[config.mk]
export PLATFORM = asap7
export DESIGN_NAME = button_debounce_flat
export DESIGN_NICKNAME = d
export VERILOG_FILES = /design/src/rtl/button_debounce_pkg.sv /design/src/rtl/button_debounce_if.sv /design/src/rtl/button_debounce_sync.sv /design/src/rtl/button_debounce.sv /design/src/flat_wrapper.sv
export SDC_FILE = /design/constraint.sdc
export NUM_CORES = 1
export LEC_CHECK = 0
export ABC_CLOCK_PERIOD_IN_PS = 465
export BUFFER_PORTS_ARGS = -buffer_cell BUFx2_ASAP7_75t_R
export CAP_MARGIN = 20
export CORE_MARGIN = 1
export CORE_UTILIZATION = 35
export CORNER = TC
export CTS_CLUSTER_DIAMETER = 15
export CTS_CLUSTER_SIZE = 30
export DETAILED_ROUTE_END_ITERATION = 12
export MAX_ROUTING_LAYER = M5
export SYNTH_ARGS = -nofsm -noshare
export SYNTH_HDL_FRONTEND = slang
export SYNTH_SLANG_ARGS = --single-unit
[constraint.sdc]
# times in ps, capacitances in fF
create_clock -name clk -period 465 [get_ports clk]
set_clock_uncertainty 5 [all_clocks]
set_input_delay 93 -clock clk [delete_from_list [all_inputs] [get_ports clk]]
set_output_delay 93 -clock clk [all_outputs]
set_load 0.5 [all_outputs]
[src/rtl/button_debounce_pkg.sv]
// Shared types and helpers for the push-button debouncer and the logic
// that consumes its strobes.
package button_debounce_pkg;

   localparam int DEFAULT_DEBOUNCE_CYCLES = 1000000;
   localparam int MIN_DEBOUNCE_CYCLES     = 2;

   typedef enum logic [1:0] {
      IDLE         = 2'd0,
      PRESS_WAIT   = 2'd1,
      PRESSED      = 2'd2,
      RELEASE_WAIT = 2'd3
   } debounce_state_t;

   // The debounced level stays asserted until a release has been accepted.
   function automatic logic state_is_pressed(input debounce_state_t st);
      return (st == PRESSED) || (st == RELEASE_WAIT);
   endfunction

   // Segment order is {g,f,e,d,c,b,a}, active-high.
   function automatic logic [6:0] seg7_decode(input logic [3:0] value);
      logic [6:0] seg;
      seg = 7'h00;
      case (value)
         4'h0: seg = 7'h3F;
         4'h1: seg = 7'h06;
         4'h2: seg = 7'h5B;
         4'h3: seg = 7'h4F;
         4'h4: seg = 7'h66;
         4'h5: seg = 7'h6D;
         4'h6: seg = 7'h7D;
         4'h7: seg = 7'h07;
         4'h8: seg = 7'h7F;
         4'h9: seg = 7'h6F;
         4'hA: seg = 7'h77;
         4'hB: seg = 7'h7C;
         4'hC: seg = 7'h39;
         4'hD: seg = 7'h5E;
         4'hE: seg = 7'h79;
         4'hF: seg = 7'h71;
         default: seg = 7'h00;
      endcase
      return seg;
   endfunction

endpackage

[src/rtl/button_debounce_if.sv]
// Button-side bundle: raw input from the board plus the debounced level and
// press/release strobes returned to the consumer.
interface button_debounce_if;

   logic btn_in;
   logic btn_level;
   logic press_pulse;
   logic release_pulse;

   modport master (
      output btn_in,
      input  btn_level,
      input  press_pulse,
      input  release_pulse
   );

   modport slave (
      input  btn_in,
      output btn_level,
      output press_pulse,
      output release_pulse
   );

endinterface

[src/rtl/button_debounce_sync.sv]
// Two-flop synchronizer for any asynchronous board input; the reset value is
// the input's idle level so no spurious edge follows reset.
module sync_2ff #(
   parameter bit RESET_VALUE = 1'b0
) (
   input  logic clk,
   input  logic rst,
   input  logic d,
   output logic q
);

   logic meta;

   always_ff @(posedge clk or negedge rst) begin
      if (!rst) begin
         meta <= RESET_VALUE;
         q    <= RESET_VALUE;
      end else begin
         meta <= d;
         q    <= meta;
      end
   end

endmodule

[src/rtl/button_debounce.sv]
// Push-button debouncer: polarity normalisation, 2-flop sync, then a
// four-state FSM that accepts a level only after DEBOUNCE_CYCLES stable cycles.
module button_debounce
   import button_debounce_pkg::*;
#(
   parameter int DEBOUNCE_CYCLES = DEFAULT_DEBOUNCE_CYCLES,
   parameter bit ACTIVE_LOW      = 1'b1
) (
   input  logic               clk,
   input  logic               rst,
   button_debounce_if.slave   bus
);

   localparam int               CNT_W   = $clog2(DEBOUNCE_CYCLES);
   localparam logic [CNT_W-1:0] CNT_MAX = CNT_W'(DEBOUNCE_CYCLES - 1);

   logic             raw_pressed;
   logic             s;
   debounce_state_t  state;
   logic [CNT_W-1:0] cnt;
   logic             btn_level_r;
   logic             press_pulse_r;
   logic             release_pulse_r;

   assign raw_pressed = ACTIVE_LOW ? ~bus.btn_in : bus.btn_in;

   sync_2ff #(
      .RESET_VALUE (1'b0)
   ) u_sync (
      .clk (clk),
      .rst (rst),
      .d   (raw_pressed),
      .q   (s)
   );

   // The counter only ever counts up to CNT_MAX and is cleared on entry to a
   // wait state, so it is compared rather than allowed to overflow.
   always_ff @(posedge clk or negedge rst) begin
      if (!rst) begin
         state           <= IDLE;
         cnt             <= '0;
         btn_level_r     <= 1'b0;
         press_pulse_r   <= 1'b0;
         release_pulse_r <= 1'b0;
      end else begin
         press_pulse_r   <= 1'b0;
         release_pulse_r <= 1'b0;
         case (state)
            IDLE: begin
               if (s) begin
                  cnt   <= '0;
                  state <= PRESS_WAIT;
               end
            end
            PRESS_WAIT: begin
               if (!s) begin
                  state <= IDLE;
               end else if (cnt == CNT_MAX) begin
                  state         <= PRESSED;
                  press_pulse_r <= 1'b1;
                  btn_level_r   <= 1'b1;
               end else begin
                  cnt <= cnt + 1'b1;
               end
            end
            PRESSED: begin
               if (!s) begin
                  cnt   <= '0;
                  state <= RELEASE_WAIT;
               end
            end
            RELEASE_WAIT: begin
               if (s) begin
                  state <= PRESSED;
               end else if (cnt == CNT_MAX) begin
                  state           <= IDLE;
                  release_pulse_r <= 1'b1;
                  btn_level_r     <= 1'b0;
               end else begin
                  cnt <= cnt + 1'b1;
               end
            end
            default: begin
               state       <= IDLE;
               cnt         <= '0;
               btn_level_r <= 1'b0;
            end
         endcase
      end
   end

   assign bus.btn_level     = btn_level_r;
   assign bus.press_pulse   = press_pulse_r;
   assign bus.release_pulse = release_pulse_r;

`ifndef SYNTHESIS
   pulse_exclusive: assert property (@(posedge clk) disable iff (!rst)
      !(press_pulse_r && release_pulse_r));
   level_matches_state: assert property (@(posedge clk) disable iff (!rst)
      btn_level_r == state_is_pressed(state));
   cnt_bounded: assert property (@(posedge clk) disable iff (!rst)
      cnt <= CNT_MAX);
`endif

endmodule

[src/flat_wrapper.sv]
// flat-port wrapper written by rule: the top's interface ports become plain ports
module button_debounce_flat import button_debounce_pkg::*;
#(
   parameter int DEBOUNCE_CYCLES = DEFAULT_DEBOUNCE_CYCLES,
   parameter bit ACTIVE_LOW      = 1'b1
)
  (clk, rst, bus_btn_in, bus_btn_level, bus_press_pulse, bus_release_pulse);
  button_debounce_if bus_i ();
  input  logic clk;
  input  logic rst;
  input wire logic [$bits(bus_i.btn_in)-1:0] bus_btn_in;
  output wire logic [$bits(bus_i.btn_level)-1:0] bus_btn_level;
  output wire logic [$bits(bus_i.press_pulse)-1:0] bus_press_pulse;
  output wire logic [$bits(bus_i.release_pulse)-1:0] bus_release_pulse;
  assign bus_i.btn_in = bus_btn_in;
  assign bus_btn_level = bus_i.btn_level;
  assign bus_press_pulse = bus_i.press_pulse;
  assign bus_release_pulse = bus_i.release_pulse;
  button_debounce #(.DEBOUNCE_CYCLES(DEBOUNCE_CYCLES), .ACTIVE_LOW(ACTIVE_LOW)) u_core (.clk(clk), .rst(rst), .bus(bus_i));
endmodule
==> reports/metrics.cfg <==
[routing]
remaining_drc_errors = 0
wirelength_um = 372
vias = 1471
drtIter0Drc = 13
viasPerCell = 6.18
final_antenna_net_count = 0
first_pass_iters = 3
wl_per_cell_um = 1.56

[cells_and_area]
multiInputGateArea_um2 = 9.90
layoutNonFillerInstCount = 238
layout-drive-gt1-share = 0.192
fin_util = 0.416
synthToLayoutAreaGrowth_pct = 13.0
fin_area_um2 = 24.6
antenna_cells = 0
seq_area_um2 = 10.2
n_fill_cell = 300
finalNetCount = 186

[worst_setup_path]
crit_family = simple AND/OR/NAND/NOR gates
path_common_cell = OR3x1
crit_type = reg2reg
r2r_cells = 6
critPathCaptureType = register
rrSetupSlack_ps = 88
worst-path-buf-inv = 0
path_depth = 6
critical_path_arrival_ps = 422
path_max_fanout = 7
critPathLaunchType = register
slowest_stage = DFFASRHQNx1
required_ps = 510
path_cells = OR4x2 -> OR5x1 -> OR3x1 -> OR2x2 -> OR3x1 -> AO32x1
cp_slowest_stage_delay_ps = 91

[clocking]
htreeDepth = 1
cts_resized = 0
cts_buffers = 3
clk_path_buf_depth = 2
cts-hold-fix-buffers = 0
root_buffer = BUFx2
clkLatencyLatePin_ps = 51
cts_tree = built
post-cts-setup-buffers = 0
clock_sinks = 27
clk_pin_slew_worst_paths_ps = 45

[pwr]
p_per_area_mw_per_mm2 = 4020
p_leak_nw = 15.5
p_int_mw = 0.0631
seq_power_share = 0.536
clockPowerShare = 0.293
comb_power_share = 0.172
fin_total_pwr_mw = 0.0990
swShare = 0.363
vdd_drop_max_mv = 1.08
net-switching-power_mw = 0.0359

[sta]
min_period_ps = 377
finalHoldWorstSlack_ps = 33.5
fmax_mhz = 2650
hold_viol_final = 0
finalCritPeriodShare = 0.811
setup_slack_ps = 87.7
relSlewSlack = 0.613
grt_setup_unrepaired = no
tightestPinTransition_ps = 124
final_max_slew_viol_count = 0
tns_ps = 0
finalSetupViolCount = 0

[place]
place_hpwl_um = 263
dp.cells = 234
place.gp.congestion = 0.508
postPlaceCellArea_um2 = 24.3
port_buffers = 5
place_ws_ps = 96.1

[synthesis]
synth_cells = 154
syn_area_um2 = 21.8
synth_seq_cells = 27
synth_top_area_cell = DFFASRHQNx1
syn_avg_cell_area_um2 = 0.141
yosysSeqAreaShare = 0.470
synth_cell_type_count = 29
synth_top_cell_area_share = 0.470
ys_warn_count = 1
yosys-top-cells-area = DFFASRHQNx1 (47%), OAI21x1 (5.9%), AO21x1 (5.6%), OR3x1 (4.8%), OA21x2 (4.7%)

[die]
die_x_um = 9.89
fp.dieH_um = 9.89
core-area_um2 = 59.2
die_area_um2 = 97.8
num_rows = 28
ios = 6
start_util = 0.368

[worst_hold_path]
min_path_type = in2reg
hold_depth = 2

[global_route]
grt_pass1_wl_um = 628
grt_overflow_total = 0
grt_max_degree = 28
grt_pass1_vias = 1364
grt_usage = 0.0647

[flow_run]
max-cap-violations = 0

[outcome]
status = finished, final reports clean

## sequential cells by signal, summed over array words and instances, names as in the netlist
name and cells:
u_core.bus.btn_level 1, u_core.bus.press_pulse 1, u_core.bus.release_pulse 1, u_core.cnt 20
u_core.state 2, u_core.u_sync.meta 1, u_core.u_sync.q 1
## cell type report
class                      instances  area share
inverter                          21      0.0379
sequential                        27       0.416
clock buffer                       4      0.0118
tie                               27      0.0480
tap                               56      0.0663
timing repair buffer               6      0.0184
multi-input combinational         97       0.402
## cells in the final DEF, fill, tap and decap left out
cell,Yosys,final
NOR2x1,9,9
NAND2x1,2,2
OAI21x1,11,11
BUFx3,1,1
AOI21x1,5,5
AO221x2,1,1
XNOR2x2,1,1
OR4x1,1,1
OR3x1,12,12
OA211x2,1,1
AND3x1,3,3
AND4x1,6,6
AND2x2,5,5
AO32x1,2,2
OA21x2,10,10
OR2x2,3,3
TIEHIx1,1,27
OR2x4,1,1
BUFx2,6,9
INVx2,1,1
NOR3x1,2,2
AO221x1,2,2
OR4x2,2,2
INVx1,20,20
AO21x1,14,14
OR5x1,3,3
DFFASRHQNx1,27,27
AND5x1,1,1
## power groups by stage
stage          clock [mW]  sequential (mW)  combinational (mW)
4_1_cts            0.0299           0.0529              0.0169
2_1_floorplan           0           0.0531              0.0161
3_3_place_gp            0           0.0546              0.0166
3_5_place_dp            0           0.0544              0.0170
5_1_grt            0.0314           0.0533              0.0180
6_report           0.0290           0.0530              0.0170
## path summary, 6_finish.rpt
| check | from | end |
|---|---|---|
| max | u_core.cnt[0]$_DFFE_PN0P_ | u_core.cnt[19]$_DFFE_PN0P_ |
| min | bus_btn_in | u_core.u_sync.meta$_DFF_PN0_ |
| max reg2reg | u_core.cnt[0]$_DFFE_PN0P_ | u_core.cnt[19]$_DFFE_PN0P_ |
| min reg2reg | u_core.u_sync.meta$_DFF_PN0_ | u_core.u_sync.q$_DFF_PN0_ |
| max in group asynchronous | rst | u_core.cnt[2]$_DFFE_PN0P_ |
| min in group asynchronous | rst | u_core.cnt[12]$_DFFE_PN0P_ |
## worst register-to-register path, stage by stage, from the launching register on
cell and delay (ps):
DFFASRHQNx1 91, OR4x2 64, OR5x1 74, OR3x1 46, OR2x2 33, OR3x1 30, AO32x1 32
## Yosys cell counts, drive strengths merged
cell type   n
AND2        5
XNOR2       1
OA211       1
AND4        6
NAND2       2
OR3        12
AO21       14
OR2         4
NOR2        9
AOI21       5
BUF         8
OA21       10
AO32        2
OAI21      11
TIEHI       1
NOR3        2
DFFASRHQN  27
INV        21
OR5         3
AND5        1
AO221       3
OR4         3
AND3        3
## layer usage
layer  track usage  routed length (µm)  vias up
M7               -                   0        -
M6               -                   0        0
M5         0.00818                   3        0
M4          0.0157                  30        7
M3           0.104                 191       73
M2           0.113                 146      827
M1               -                   -      564
## logic make-up after synthesis
group / synth area share
xor gates and xnor gates: 0.00736
DFF: 0.470
buffers and inverters: 0.0736
and+or+nand+nor: 0.222
AOI/OAI and AO/OA: 0.226
other: 0.00201
Note: power is estimated with default switching activity, not from simulation.
